===== config.mk =====
export PLATFORM = asap7
export DESIGN_NAME = rns_compare_arbiter_9_8_7
export DESIGN_NICKNAME = d
export VERILOG_FILES = /design/src/rtl/rns_compare_arbiter_9_8_7_pkg.sv /design/src/rtl/rns_compare_arbiter_9_8_7_reverse_converter.sv /design/src/rtl/rns_compare_arbiter_9_8_7.sv
export SDC_FILE = /design/constraint.sdc
export NUM_CORES = 1
export LEC_CHECK = 0
export BUFFER_PORTS_ARGS = -buffer_cell BUFx2_ASAP7_75t_R
export CORE_MARGIN = 1
export CORE_UTILIZATION = 42
export CORNER = WC
export CTS_BUF_LIST = BUFx8_ASAP7_75t_R
export DETAILED_ROUTE_END_ITERATION = 12
export PLACE_DENSITY = 0.61
export SLEW_MARGIN = 0
export SYNTH_ARGS = -nofsm -noshare
export SYNTH_HDL_FRONTEND = slang
export SYNTH_HIERARCHICAL = 1
export SYNTH_MINIMUM_KEEP_SIZE = 0
export SYNTH_SLANG_ARGS = --single-unit

===== constraint.sdc =====
# times in ps, capacitances in fF
create_clock -name clk_in -period 4030 [get_ports clk_in]
set_input_delay 0 -clock clk_in [delete_from_list [all_inputs] [get_ports clk_in]]
set_output_delay 0 -clock clk_in [all_outputs]
set_load 2 [all_outputs]

===== src/rtl/rns_compare_arbiter_9_8_7_pkg.sv =====
// Shared constants and types for the 7/8/9 residue compare arbiter.
package rns_compare_arbiter_9_8_7_pkg;

  localparam int unsigned MOD1  = 7;
  localparam int unsigned MOD2  = 8;
  localparam int unsigned MOD3  = 9;
  localparam int unsigned RANGE = 504;

  localparam int unsigned W1   = 3;
  localparam int unsigned W2   = 4;
  localparam int unsigned W3   = 4;
  localparam int unsigned WBIN = 9;

  localparam logic [WBIN-1:0] CONST_RST_DEF = 9'd10;

  typedef enum logic [1:0] {
    ST_IDLE = 2'd0,
    ST_CONV = 2'd1,
    ST_CMP  = 2'd2,
    ST_RESP = 2'd3
  } state_t;

  function automatic logic residue_err(input logic [W1-1:0] a1,
                                       input logic [W2-1:0] a2,
                                       input logic [W3-1:0] a3);
    return (32'(a1) >= MOD1) || (32'(a2) >= MOD2) || (32'(a3) >= MOD3);
  endfunction

endpackage


===== src/rtl/rns_compare_arbiter_9_8_7_reverse_converter.sv =====
// Combinational CRT reverse converter for moduli 7/8/9 (result range 0..503).
module reverse_converter_9_8_7
  import rns_compare_arbiter_9_8_7_pkg::*;
(
  input  logic [W1-1:0]   i_a1,
  input  logic [W2-1:0]   i_a2,
  input  logic [W3-1:0]   i_a3,
  output logic [WBIN-1:0] o_bin
);

  // CRT weights: Mi * (Mi^-1 mod mi) with M = 504 -> 288, 441, 280.
  logic [13:0] w_sum;

  assign w_sum = 14'(i_a1) * 14'd288 + 14'(i_a2) * 14'd441 + 14'(i_a3) * 14'd280;
  assign o_bin = WBIN'(w_sum % 14'd504);

endmodule


===== src/rtl/rns_compare_arbiter_9_8_7.sv =====
// Two-requester round-robin front end sharing one RNS reverse converter,
// comparing each converted operand against a snapshotted 9-bit threshold.
//
// state | meaning
// IDLE  | waiting for a requester; ready offered to the granted one
// CONV  | latched residues go through the converter
// CMP   | converted value compared against the threshold snapshot
// RESP  | result held until the consumer takes it
module rns_compare_arbiter_9_8_7
  import rns_compare_arbiter_9_8_7_pkg::*;
#(
  parameter logic [WBIN-1:0] CONST_RST = CONST_RST_DEF
) (
  input  logic            clk_in,
  input  logic            rst_in,
  input  logic            req0_valid_in,
  output logic            req0_ready_out,
  input  logic [W1-1:0]   req0_a1_in,
  input  logic [W2-1:0]   req0_a2_in,
  input  logic [W3-1:0]   req0_a3_in,
  input  logic            req1_valid_in,
  output logic            req1_ready_out,
  input  logic [W1-1:0]   req1_a1_in,
  input  logic [W2-1:0]   req1_a2_in,
  input  logic [W3-1:0]   req1_a3_in,
  input  logic            cfg_we_in,
  input  logic [WBIN-1:0] cfg_const_in,
  output logic            res_valid_out,
  input  logic            res_ready_in,
  output logic            res_id_out,
  output logic            res_le_out,
  output logic            res_eq_out,
  output logic            res_gr_out,
  output logic            res_err_out,
  output logic            busy_out
);

  state_t          r_state;
  logic            r_last;
  logic [WBIN-1:0] r_thr;
  logic [WBIN-1:0] r_snap;
  logic [W1-1:0]   r_a1;
  logic [W2-1:0]   r_a2;
  logic [W3-1:0]   r_a3;
  logic            r_id;
  logic [WBIN-1:0] r_bin;
  logic            r_res_valid;
  logic            r_res_id;
  logic            r_le;
  logic            r_eq;
  logic            r_gr;
  logic            r_err;

  logic            w_idle;
  logic            w_gnt;
  logic            w_rdy0;
  logic            w_rdy1;
  logic            w_acc;
  logic [WBIN-1:0] w_conv;
  logic            w_err;

  // Ready is withheld during reset so no operand is accepted on a reset edge.
  assign w_idle = (r_state == ST_IDLE) && !rst_in;

  always_comb begin
    w_gnt = 1'b0;
    if (req0_valid_in && req1_valid_in) w_gnt = ~r_last;
    else if (req1_valid_in)             w_gnt = 1'b1;
  end

  assign w_rdy0 = w_idle && req0_valid_in && !w_gnt;
  assign w_rdy1 = w_idle && req1_valid_in && w_gnt;
  assign w_acc  = w_rdy0 || w_rdy1;

  reverse_converter_9_8_7 u_conv (
    .i_a1  (r_a1),
    .i_a2  (r_a2),
    .i_a3  (r_a3),
    .o_bin (w_conv)
  );

  assign w_err = residue_err(r_a1, r_a2, r_a3);

  always_ff @(posedge clk_in) begin
    if (rst_in) begin
      r_state     <= ST_IDLE;
      r_last      <= 1'b1;
      r_thr       <= CONST_RST;
      r_snap      <= '0;
      r_a1        <= '0;
      r_a2        <= '0;
      r_a3        <= '0;
      r_id        <= 1'b0;
      r_bin       <= '0;
      r_res_valid <= 1'b0;
      r_res_id    <= 1'b0;
      r_le        <= 1'b0;
      r_eq        <= 1'b0;
      r_gr        <= 1'b0;
      r_err       <= 1'b0;
    end else begin
      if (cfg_we_in) r_thr <= cfg_const_in;
      case (r_state)
        ST_IDLE: begin
          if (w_acc) begin
            r_a1    <= w_gnt ? req1_a1_in : req0_a1_in;
            r_a2    <= w_gnt ? req1_a2_in : req0_a2_in;
            r_a3    <= w_gnt ? req1_a3_in : req0_a3_in;
            r_id    <= w_gnt;
            r_last  <= w_gnt;
            r_snap  <= r_thr;
            r_state <= ST_CONV;
          end
        end
        ST_CONV: begin
          r_bin   <= w_conv;
          r_state <= ST_CMP;
        end
        ST_CMP: begin
          r_res_valid <= 1'b1;
          r_res_id    <= r_id;
          r_err       <= w_err;
          r_le        <= !w_err && (r_bin <  r_snap);
          r_eq        <= !w_err && (r_bin == r_snap);
          r_gr        <= !w_err && (r_bin >  r_snap);
          r_state     <= ST_RESP;
        end
        ST_RESP: begin
          if (res_ready_in) begin
            r_res_valid <= 1'b0;
            r_state     <= ST_IDLE;
          end
        end
        default: r_state <= ST_IDLE;
      endcase
    end
  end

  assign req0_ready_out = w_rdy0;
  assign req1_ready_out = w_rdy1;
  assign res_valid_out  = r_res_valid;
  assign res_id_out     = r_res_id;
  assign res_le_out     = r_le;
  assign res_eq_out     = r_eq;
  assign res_gr_out     = r_gr;
  assign res_err_out    = r_err;
  assign busy_out       = (r_state != ST_IDLE);

endmodule

; Yosys cells after proc, flatten, opt, wreduce, memory -nomap -nowiden
; Index checks and enable logic that the tools add are counted.
[classes]
add_sub_neg = 2
multipliers = 3
div_mod_pow = 1
n_lt_le_gt_ge = 5
n_eq_ne = 6
mux = 10
bitwise_logic = 1
n_reduce_logical = 21
[ops]
columns = op, count
row1 = 12-bit by 13-bit adder with 14-bit output, 1
row2 = 14-bit by 13-bit adder with 14-bit output, 1
row3 = 14-bit by 9-bit remainder unit with 14-bit output (second input constant), 1
row4 = 4-bit by 9-bit multiplier with 13-bit output (second input constant), 1
row5 = 4-bit by 6-bit multiplier with 10-bit output (second input constant), 1
row6 = 9-bit equality test, 1
row7 = 9-bit greater-than comparator, 1
row8 = 1-bit logical AND, 9
row9 = 9-bit < comparator, 1
row10 = 4-bit greater-or-equal comparator (second input constant), 2
row11 = 4-bit 2-to-1 mux, 2
row12 = 2-bit case mux with 4 select lines, 1
row13 = 3-bit by 4-bit multiplier with 7-bit output (second input constant), 1
row14 = 2-bit AND reduction, 3
row15 = 2-bit equality test (second input constant), 2
row16 = 2-bit 2-to-1 mux, 2
row17 = 2-bit != test (second input constant), 2
row18 = 2-bit nonzero test, 2
row19 = 3-bit greater-or-equal comparator (second input constant), 1
row20 = 1-bit zero test, 3
row21 = 1-bit logical OR, 3
row22 = 1-bit 2-to-1 mux, 3
row23 = 3-bit 2-to-1 mux, 1
row24 = 2-bit by 1-bit equality test with 1-bit output (second input constant), 1
row25 = other kinds (3), 3
[totals]
reg_bits = 48
out_inout_bits = 9

; Logic depth before layout (Yosys ltp)
; Gate-level depths: netlist of the first run.
[logic_depth]
depth_word = 7
depth_mapped = 31
depth_no_buf = 29

; Cells and area by module
; The synthesis of the first run kept the hierarchy.
[modules_own_cells]
columns = mod, n_inst, cells_each, area_each_um2
row1 = rns_compare_arbiter_9_8_7, 1, 297, 36.610
row2 = reverse_converter_9_8_7, 1, 288, 32.980

; Worst setup path before layout of the first run
; No wires, ideal clock.
[synth_timing]
path_type = reg-to-reg
from = register r_a3[2]
to = register r_bin[5]
setup_time_ps = 8.5
t_arrival_ps = 1525.2
setup_slack_ps = 2496.3
stages_incl_launch_ff = 29
period_less_slack_ps = 1533.7
cell_sequence = DFFHQNx1 INVx1 INVx1 AO21x1 AO21x1 FAx1 XNOR2x2 XNOR2x2 FAx1 INVx1 FAx1 MAJx2 MAJx2 XNOR2x2 AND4x2 OA21x2 AO21x1 AND5x2 OA211x2 AO31x2 AND3x1 XNOR2x2 OR2x2 OA221x2 AO21x1 OA211x2 BUFx6f OA211x2 BUFx2
[synth_between]
elab_chain_cells = 3
[synth_lines]
columns = element, line
row1 = "start, declared", rns_compare_arbiter_9_8_7.sv:44  ; logic [W3-1:0] r_a3;
row2 = "start signal, assigned", rns_compare_arbiter_9_8_7.sv:108  ; r_a3 <= w_gnt ? req1_a3_in : req0_a3_in;
row3 = 4-bit by 6-bit multiplier with 10-bit output, rns_compare_arbiter_9_8_7_reverse_converter.sv:14  ; assign w_sum = 14'(i_a1) * 14'd288 + 14'(i_a2) * 14'd441 + 14'(i_a3) * 14'd280;
row4 = 14-bit by 13-bit adder with 14-bit output, rns_compare_arbiter_9_8_7_reverse_converter.sv:14
row5 = 14-bit by 9-bit remainder unit with 14-bit output, rns_compare_arbiter_9_8_7_reverse_converter.sv:15  ; assign o_bin = WBIN'(w_sum % 14'd504);
row6 = net w_conv[5], rns_compare_arbiter_9_8_7.sv:59  ; logic [WBIN-1:0] w_conv;
row7 = "end signal, assigned", rns_compare_arbiter_9_8_7.sv:116  ; r_bin <= w_conv;
row8 = "end, declared", rns_compare_arbiter_9_8_7.sv:46  ; logic [WBIN-1:0] r_bin;
; The timed path passes the listed nets, and every way through them passes these cells.
; A chain may end at the register's enable or synchronous reset.

; Worst setup path after layout of the first run
[layout_timing]
from = register r_a3[0]
to = register r_bin[5]
; The elaborated chain is that of the path after synthesis.

==> results of run 1 <==
[worst register-to-register path, delay by kind of cell (launching register included)]
family / cells / stage delay (ps)
xor+xnor: 3 / 154
buf+inv: 3 / 161
compound gates: 8 / 383
fa+ha+maj: 3 / 369
simple gates: 7 / 435
flops: 1 / 83
[cells by family after synthesis]
| group | synth area share |
|---|---|
| buffers and inverters | 0.121 |
| AOI/OAI and AO/OA | 0.281 |
| DFF | 0.201 |
| and+or+nand+nor | 0.242 |
| xor gates and xnor gates | 0.105 |
| adders and majority gates | 0.0513 |
[timing repair]
action / in CTS / in global routing
endpoints found under the setup margin: 0 / 0
hold buffers: 13 / 0
hold endpoints to repair: 13 / 0
[metrics by stage]
stage	utilization	setup WS, ps	instances	total power, mW	area, um^2
after floorplan	-	2496	585	0.0916	69.6
after global placement	0.433	2469	661	0.0942	70.2
after detailed placement	0.433	2446	661	0.0944	70.2
after CTS	0.445	2442	682	0.102	72.2
after global routing	0.445	2372	682	0.106	72.2
final	0.445	2441	682	0.102	72.2
[where the power goes]
group	switching, mW	internal (mW)	leakage (nW)
registers	0.000900	0.0130	133
clock network	0.00370	0.00348	18.6
logic	0.0390	0.0407	669
total	0.0436	0.0572	821
[registers in the layout, summed over array words and instances, names as in the netlist]
signal and cells:
r_snap 9, r_last 1, r_bin 9, r_a2 4, res_valid_out 1, r_a3 4, res_gr_out 1, r_thr 9
res_err_out 1, res_le_out 1, r_id 1, res_eq_out 1, res_id_out 1, r_state 2, r_a1 3
[layout make-up]
type / count / area [um^2] / area share
multi-input combinational: 407 / 47.2 / 0.653
sequential: 48 / 14.0 / 0.194
timing repair buffer: 59 / 4.30 / 0.0595
inverter: 66 / 2.96 / 0.0410
tap: 94 / 2.74 / 0.0379
clock buffer: 5 / 0.875 / 0.0121
clock inverter: 3 / 0.175 / 0.00242
[placed cells by master (no fill, tap or decap), types with 2 or more instances in the layout]
master	netlist	layout
AO211x2	3	3
NOR3x1	2	2
NOR2x1	8	8
AO32x1	3	3
OA21x2	21	21
AND4x2	3	3
FAx1	13	13
OR2x2	9	9
OA31x2	4	4
NAND3x1	4	4
XOR2x2	13	13
XNOR2x1	4	4
AND3x1	24	24
INVx1	65	66
AND4x1	4	4
AO221x1	2	2
AO21x1	45	45
OAI21x1	10	10
NOR2x2	2	2
AOI22x1	2	2
DFFHQNx1	48	48
BUFx8	0	5
AND2x2	50	50
AO31x2	3	3
OR4x1	3	3
AO22x1	3	3
NAND2x1	42	42
OR3x1	18	18
AOI221x1	3	3
AOI21x1	9	9
XNOR2x2	28	28
BUFx2	53	59
AO21x2	3	3
MAJx2	7	7
OA211x2	50	50
AND2x4	2	2
[per-layer routing]
layer / vias to the layer above / wire length, um / global-route usage
M4: 29 / 63 / 0.0167
M7: - / 0 / 0
M6: 0 / 0 / 0
M3: 157 / 604 / 0.138
M2: 2657 / 485 / 0.147
M1: 1936 / - / -
M5: 0 / 20 / 0.0116
[worst max-delay path by stage]
stage                 start       end  slack [ps]
global route        r_a3[3]  r_bin[5]        2372
CTS                 r_a3[0]  r_bin[5]        2442
finish              r_a3[0]  r_bin[5]        2441
floorplan           r_a3[2]  r_bin[5]        2496
detailed placement  r_a3[0]  r_bin[5]        2446
global placement    r_a3[0]  r_bin[6]        2469
==> metrics.txt, run 1 <==
outcome=finished, final reports clean; critical path arrival=1654 ps; DP Wirelength=949 um; Hold Path Sink=r_last; fin. max-slew vios=0; synthesized area=69.6 um^2; post-synthesis instance total=585; DIE AREA=221 um^2; Syn Area/Cell=0.119 um^2; pwr/cell area=1410 nW/um^2; worst hold path depth=3; Worst path max stage delay=149 ps; post-synth top area share=0.201; Port Buffers=45; endpoints failing hold=0; CP Depth=24; Slowest cell on crit path=FAx1; Core ar.=162 um^2; sequential share of the synthesized area=0.201; count leader, synth=INVx1; routed len/inst=1.72 um; CP top delay family=simple AND/OR/NAND/NOR gates; worst hold slack=1.03 ps; number of CTS-inserted buffers=5; Worst Setup End Kind=flop; post-CTS setup buffers=0; final net count=637; R2R depth=24; most frequent CP cell=AO21x1; R2R Setup Slk=2441 ps; CTS clk-pin slew, worst paths=25 ps; clk buf depth=2; main area contributors after synthesis=DFFHQNx1 20%, OA211x2 8.4%, XNOR2x2 6.5%, AND2x2 6.3%, AO21x1 5.7%; Layout area overhead=3.81%; share of layout cells above drive strength 1=0.464; post-route minimum period=1589 ps; worst hold path type=input pin to flop; largest net degree at the start of global routing=45; cell taking the most area after synthesis=DFFHQNx1; CTS tree=done; leading cell types by count after synthesis=65 x INVx1, 53 x BUFx2, 50 x AND2x2, 50 x OA211x2, 48 x DFFHQNx1; Fin Clk Skew=3.92 ps; library cells used by synthesis=50; maximum VDD drop=441 uV; LEAKAGE=821 nW; #FFs+latches synth=48; Post-DRT Antenna Nets=0; worst hold start=req0_valid_in; number of top-level pins=46; Detailed Route Iter0 Violations=81; synthesized net count=635; Final setup viols=0; Root Driver=BUFx8; final wirelength=1170 um; Buffers & Inverters on Critical Path=3; slew margin rel.=0.305; Critical Path Source Type=flop; die height=14.9 um; via count=4,779; FILL cells=827; first-pass GRT wire length=2010 um; vias per cell=7.01; setup total negative slack=0 ps; r2r startpoint=r_a3[0]; largest fanout on the critical path=10; post-route DRC violation count=0; Detailed Routing Iterations Pass 1=4; Setup CP Type=flop to flop; Primary FF master, synth=DFFHQNx1; worst-skew pair later-pin latency=70 ps; vias in the first global route=4,577; total global routing overflow=0; global placer's final weighted congestion=0.603; WP data required=4095 ps; Die Wd=14.9 um; CTS resizes=0; Slew @ Worst Pin=222 ps; CTS Sinks=48; FFs w/ async S/R, synth=0; # Max-Cap Violations=0; Tcrit/Tclk final=0.394; Peak Freq=629 MHz; # rows=47; cells along the critical path=INVx1 -> INVx1 -> AND3x1 -> AO21x1 -> FAx1 -> XNOR2x2 -> XNOR2x2 -> FAx1 -> INVx1 -> FAx1 -> NOR2x1 -> AND4x2 -> OA21x2 -> AO21x1 -> AO21x1 -> NAND3x1 -> OR5x1 -> OA21x2 -> XNOR2x1 -> OR4x1 -> OR3x1 -> AO21x1 -> OA211x2 -> OA211x2; H-tree depth=2; reg-to-reg endpoint=r_bin[5]; Starting Density=0.428; diodes inserted=0; Synth Warn #=33; RSZ-0062 raised after global routing=false; GRT Total Usage=0.0653
Note: power is estimated with default switching activity, not from simulation.
==> run 2: changes to the inputs <==
--- a/config.mk
+++ b/config.mk
@@ -5,13 +5,14 @@
 export SDC_FILE = /design/constraint.sdc
 export NUM_CORES = 1
 export LEC_CHECK = 0
+export ABC_AREA = 1
 export BUFFER_PORTS_ARGS = -buffer_cell BUFx2_ASAP7_75t_R
 export CORE_MARGIN = 1
 export CORE_UTILIZATION = 42
 export CORNER = WC
 export CTS_BUF_LIST = BUFx8_ASAP7_75t_R
 export DETAILED_ROUTE_END_ITERATION = 12
-export PLACE_DENSITY = 0.61
+export PLACE_DENSITY = 0.63
 export SLEW_MARGIN = 0
 export SYNTH_ARGS = -nofsm -noshare
 export SYNTH_HDL_FRONTEND = slang
==> constraint.sdc (replaced) <==
# times in ps, capacitances in fF
create_clock -name clk_in -period 1335 [get_ports clk_in]
set_input_delay 0 -clock clk_in [delete_from_list [all_inputs] [get_ports clk_in]]
set_output_delay 0 -clock clk_in [all_outputs]
set_load 2 [all_outputs]
==> run 2 against run 1 <==
The flow now finishes with violations (setup timing). Sequential share of layout area shrank 5.4 points. Fmax grew 2.4%. Register-to-register slack lost 2700 ps. Synthesized cell count grew 18%. Via count grew 24%. Area after synthesis grew 12%. Utilization grew 10 points. Setup slack lost 2700 ps. Die area grew 11%. First-iteration DRC count grew 31%. Global-route usage grew 0.72 points. Final cell count grew 50%. Critical path type unchanged.
==> metrics.txt, run 2 <==
outcome=finished with violations; violated checks=setup timing; WP data required=1388 ps; worst hold path depth=4; cell taking the most area after synthesis=DFFHQNx1; worst hold path type=input pin to flop; Setup CP Type=flop to flop; number of top-level pins=46; CTS clk-pin slew, worst paths=27 ps; Die Wd=15.6 um; clk buf depth=2; final instance area=100 um^2; largest net degree at the start of global routing=36; RSZ-0062 raised after global routing=true; Final setup viols=6; dpl ws=-239 ps; r2r startpoint=r_a3[1]; most frequent CP cell=NAND2x1; final std cells w/o fill=1,026; DP Area=94.7 um^2; Primary FF master, synth=DFFHQNx1; post-synth top area share=0.179; worst hold start=cfg_we_in; Hold Path Sink=r_thr[3]; endpoints failing hold=0; final net count=975; most frequent cells in the layout=221 x BUFx2, 101 x NAND2x1, 93 x INVx1; CP Depth=42; DIE AREA=244 um^2; Peak Freq=644 MHz; synthesized area=78.1 um^2; Critical Path Source Type=flop; final core occ=0.547; synthesized net count=738; final setup margin=-217 ps; library cells used by synthesis=36; #FFs+latches synth=48; Detailed Route Iter0 Violations=106; post-synthesis instance total=688; Tcrit/Tclk final=1.16; Buffers & Inverters on Critical Path=8; Post-DRT Antenna Nets=0; number of CTS-inserted buffers=5; DP Wirelength=1190 um; vias in the first global route=6,010; Root Driver=BUFx8; Regs by FF count=r_bin (9), r_snap (9), r_thr (9); Synth Warn #=33; Detailed Routing Iterations Pass 1=4; reg-to-reg endpoint=r_bin[4]; GRT Total Usage=0.0725; Port Buffers=45; CTS tree=done; Core ar.=184 um^2; via count=5,928; # Max-Cap Violations=0; leading cell types by count after synthesis=108 x NAND2x1, 101 x INVx1, 60 x NOR2x1; worst-skew pair later-pin latency=69 ps; Fin Clk Skew=4.05 ps; Slew @ Worst Pin=237 ps; global placer's final weighted congestion=0.573; sequential share of the synthesized area=0.179; post-route minimum period=1552 ps; H-tree depth=2; final wirelength=1400 um; diodes inserted=0; slew margin rel.=0.261; Worst Setup End Kind=flop; largest fanout on the critical path=7; count leader, synth=NAND2x1; Starting Density=0.425; R2R depth=42; routed len/inst=1.37 um; Syn Area/Cell=0.114 um^2; total global routing overflow=0; fin. max-slew vios=0; Placed Cells=973; CP top delay family=simple AND/OR/NAND/NOR gates; FFs w/ async S/R, synth=0; share of layout cells above drive strength 1=0.470; first-pass GRT wire length=2470 um; post-route DRC violation count=0; Worst path max stage delay=99 ps; # rows=50; Slowest cell on crit path=FAx1; R2R Setup Slk=-217 ps; main area contributors after synthesis=DFFHQNx1 18%, NAND2x1 12%, AOI21x1 7.8%, XOR2x2 7.2%, NOR2x1 6.7%; CTS Sinks=48; die height=15.6 um; critical path arrival=1604 ps; vias per cell=5.78; commonest non-fill, non-tap cell in the layout=BUFx2; Layout area overhead=28.6%
==> run 2: changes by cell type after synthesis, moves of 22 or more <==
cell     change
AND2x2      -26
AOI21x1     +43
BUFx2       -24
INVx1       +36
NAND2x1     +66
NOR2x1      +52
OA211x2     -25
OAI21x1     +34
XOR2x2      +22
==> run 2: final cells by class <==
class,count,area (um^2)
Clock inverter,2,0.175
Sequential cell,48,14.0
Fill cell,948,83.3
Timing Repair Buffer,275,21.6
Tap cell,100,2.92
Multi-Input combinational cell,485,55.6
Inverter,110,5.15
Clock buffer,6,1.05
==> run 2: how the worst max path moves through the flow <==
| stage | startpoint | slack (ps) | to |
|---|---|---|---|
| 4_1_cts | r_a3[1] | -214 | r_bin[4] |
| 6_report | r_a3[1] | -217 | r_bin[4] |
| 3_5_place_dp | r_a3[1] | -239 | r_bin[4] |
| 2_1_floorplan | r_a3[1] | -426 | r_bin[4] |
| 5_1_grt | r_a3[1] | -294 | r_bin[4] |
| 3_3_place_gp | r_a3[1] | -204 | r_bin[4] |
==> run 2: per-stage QoR <==
stage	setup TNS, ps	hold WS (ps)
6_report	-1236	4.79
5_1_grt	-1710	3.45
4_1_cts	-1228	3.90
3_5_place_dp	-1333	33.9
3_3_place_gp	-1118	32.3
2_1_floorplan	-2479	11.9
==> run 2: timing repair <==
action                                  CTS  global route
endpoints found under the setup margin    6             6
resized for setup                        17             6
pin swaps                                45            41
hold endpoints to repair                 12             0
hold buffers                             15             0
setup buffers                            15            17
==> run 2: logic make-up after synthesis <==
kind of cell	after synthesis	synth area share
and+or+nand+nor	245	0.311
DFF	48	0.179
AOI/OAI and AO/OA	179	0.257
adders and majority gates	14	0.0357
buffers and inverters	155	0.120
xor gates and xnor gates	47	0.0971
==> run 2: per-layer routing <==
| metal | vias up | GRT usage | wire length, um |
|---|---|---|---|
| M5 | 0 | 0.0112 | 23 |
| M1 | 2600 | - | - |
| M6 | 0 | 0 | 0 |
| M7 | - | 0 | 0 |
| M4 | 24 | 0.0148 | 67 |
| M3 | 162 | 0.161 | 754 |
| M2 | 3142 | 0.160 | 555 |
==> run 2: worst min-delay path, delay by kind of cell <==
| kind | cells | cell delay, ps |
|---|---|---|
| AO/OA/AOI/OAI | 1 | 14 |
| buffers and inverters | 3 | 83 |
Power of run 2 is not shown: default switching activity piles up to over one toggle a cycle in this logic, so the estimate is an artifact.
==> run 3: changes to the inputs <==
--- a/config.mk
+++ b/config.mk
@@ -12,6 +12,7 @@
 export CORNER = WC
 export CTS_BUF_LIST = BUFx8_ASAP7_75t_R
 export DETAILED_ROUTE_END_ITERATION = 12
+export MAX_ROUTING_LAYER = M5
 export PLACE_DENSITY = 0.63
 export SLEW_MARGIN = 0
 export SYNTH_ARGS = -nofsm -noshare
==> constraint.sdc (replaced) <==
# times in ps, capacitances in fF
create_clock -name clk_in -period 1335 [get_ports clk_in]
set_input_delay 66.75 -clock clk_in [delete_from_list [all_inputs] [get_ports clk_in]]
set_output_delay 66.75 -clock clk_in [all_outputs]
set_load 2 [all_outputs]
==> run 3 against run 2 <==
The flow still finishes with violations (setup timing). Final cell count fell by 2.6%. Fmax grew 0.53%. Flip-flop and latch count unchanged. Sequential share of layout area rose by 0.33 points. Highest routed layer unchanged.
==> metrics.txt, run 3 (synthesis results as in run 2) <==
Critical Path Source Type=flop; first-pass GRT wire length=2470 um; CTS tree=done; post-route minimum period=1544 ps; vias in the first global route=6,004; share of layout cells above drive strength 1=0.452; outcome=finished with violations; hold_buf cts=0; most frequent cells in the layout=196 x BUFx2, 104 x NAND2x1, 93 x INVx1; DIE AREA=244 um^2; largest net degree at the start of global routing=36; diodes inserted=0; R2R depth=43; via count=5,756; number of top-level pins=46; Core ar.=184 um^2; Detailed Route Iter0 Violations=94; global placer's final weighted congestion=0.647; Detailed Routing Iterations Pass 1=2; most frequent CP cell=NAND2x1; fin. max-slew vios=0; Slew @ Worst Pin=245 ps; post-route DRC violation count=0; routed len/inst=1.37 um; Regs by FF count=r_bin (9), r_snap (9), r_thr (9); H-tree depth=2; worst-skew pair later-pin latency=71 ps; r2r startpoint=r_a3[1]; final std cells w/o fill=999; Slowest cell on crit path=FAx1; violated checks=setup timing; Fin Clk Skew=4.54 ps; WP data required=1388 ps; GRT Total Usage=0.0945; CTS clk-pin slew, worst paths=28 ps; number of CTS-inserted buffers=5; RSZ-0062 raised after global routing=true; final instance area=98.2 um^2; Crit. Startpoint=r_a3[1]; reg-to-reg endpoint=r_bin[4]; # rows=50; Tcrit/Tclk final=1.16; CTS Sinks=48; Starting Density=0.425; Root Driver=BUFx8; total global routing overflow=0; Worst Setup End Kind=flop; critical path arrival=1596 ps; Post-DRT Antenna Nets=0; final setup margin=-209 ps; slew margin rel.=0.234; commonest non-fill, non-tap cell in the layout=BUFx2; die height=15.6 um; Worst path max stage delay=103 ps; vias per cell=5.76; DP Wirelength=1190 um; DP Area=94.7 um^2; # Max-Cap Violations=0; Hold Path Sink=r_thr[1]; Setup CP Type=flop to flop; Peak Freq=648 MHz; final wirelength=1370 um; worst hold path type=input pin to flop; worst hold slack=21.9 ps; R2R Setup Slk=-209 ps; clk buf depth=2; Placed Cells=973; endpoints failing hold=0; Port Buffers=45; final net count=948; worst hold start=cfg_we_in; Layout area overhead=25.7%; Final setup viols=6; worst hold path depth=2; Die Wd=15.6 um; largest fanout on the critical path=6
[run 3: metal layers]
layer | routed length [um] | GRT usage
M2 | 562 | 0.160
M3 | 748 | 0.165
M4 | 42 | 0.0105
M5 | 19 | 0.0109
M6 | 0 | -
M7 | 0 | -
[run 3: final cells by class]
type | instances | area (um^2)
well taps | 100 | 2.92
multi-input cells | 485 | 55.3
clock inverters | 2 | 0.175
clock buffers | 6 | 1.05
repair buffers | 248 | 19.5
flip-flops and latches | 48 | 14.0
inverters | 110 | 5.15
fillers | 980 | 85.6
[run 3: worst max path at each step]
stage          slack, ps  cells past startpoint       end
2_1_floorplan       -426                     37  r_bin[4]
3_3_place_gp        -204                     41  r_bin[4]
3_5_place_dp        -240                     41  r_bin[4]
4_1_cts             -211                     42  r_bin[3]
5_1_grt             -290                     41  r_bin[3]
6_report            -209                     43  r_bin[4]
[run 3: critical path: cells and delay by family, from the launching register on]
| kind | cells | cell delay (ps) |
|---|---|---|
| buffers and inverters | 8 | 256 |
| xor gates and xnor gates | 2 | 100 |
| DFF | 1 | 87 |
| adders and majority gates | 4 | 260 |
| and+or+nand+nor | 18 | 454 |
| AOI/OAI and AO/OA | 11 | 363 |
[run 3: metrics by stage]
step | util | setup TNS (ps) | setup slack (ps)
after floorplan | - | -2479 | -426
after global placement | 0.516 | -1119 | -204
after detailed placement | 0.516 | -1323 | -240
after CTS | 0.532 | -1190 | -211
after global routing | 0.534 | -1674 | -290
final | 0.534 | -1188 | -209
[run 3: repair_timing]
item,4_1_cts,5_1_grt
setup buffers,13,5
resized for setup,22,2
setup endpoints to repair,6,6
pin swaps,40,15
Power of run 3 is left out for the same reason.
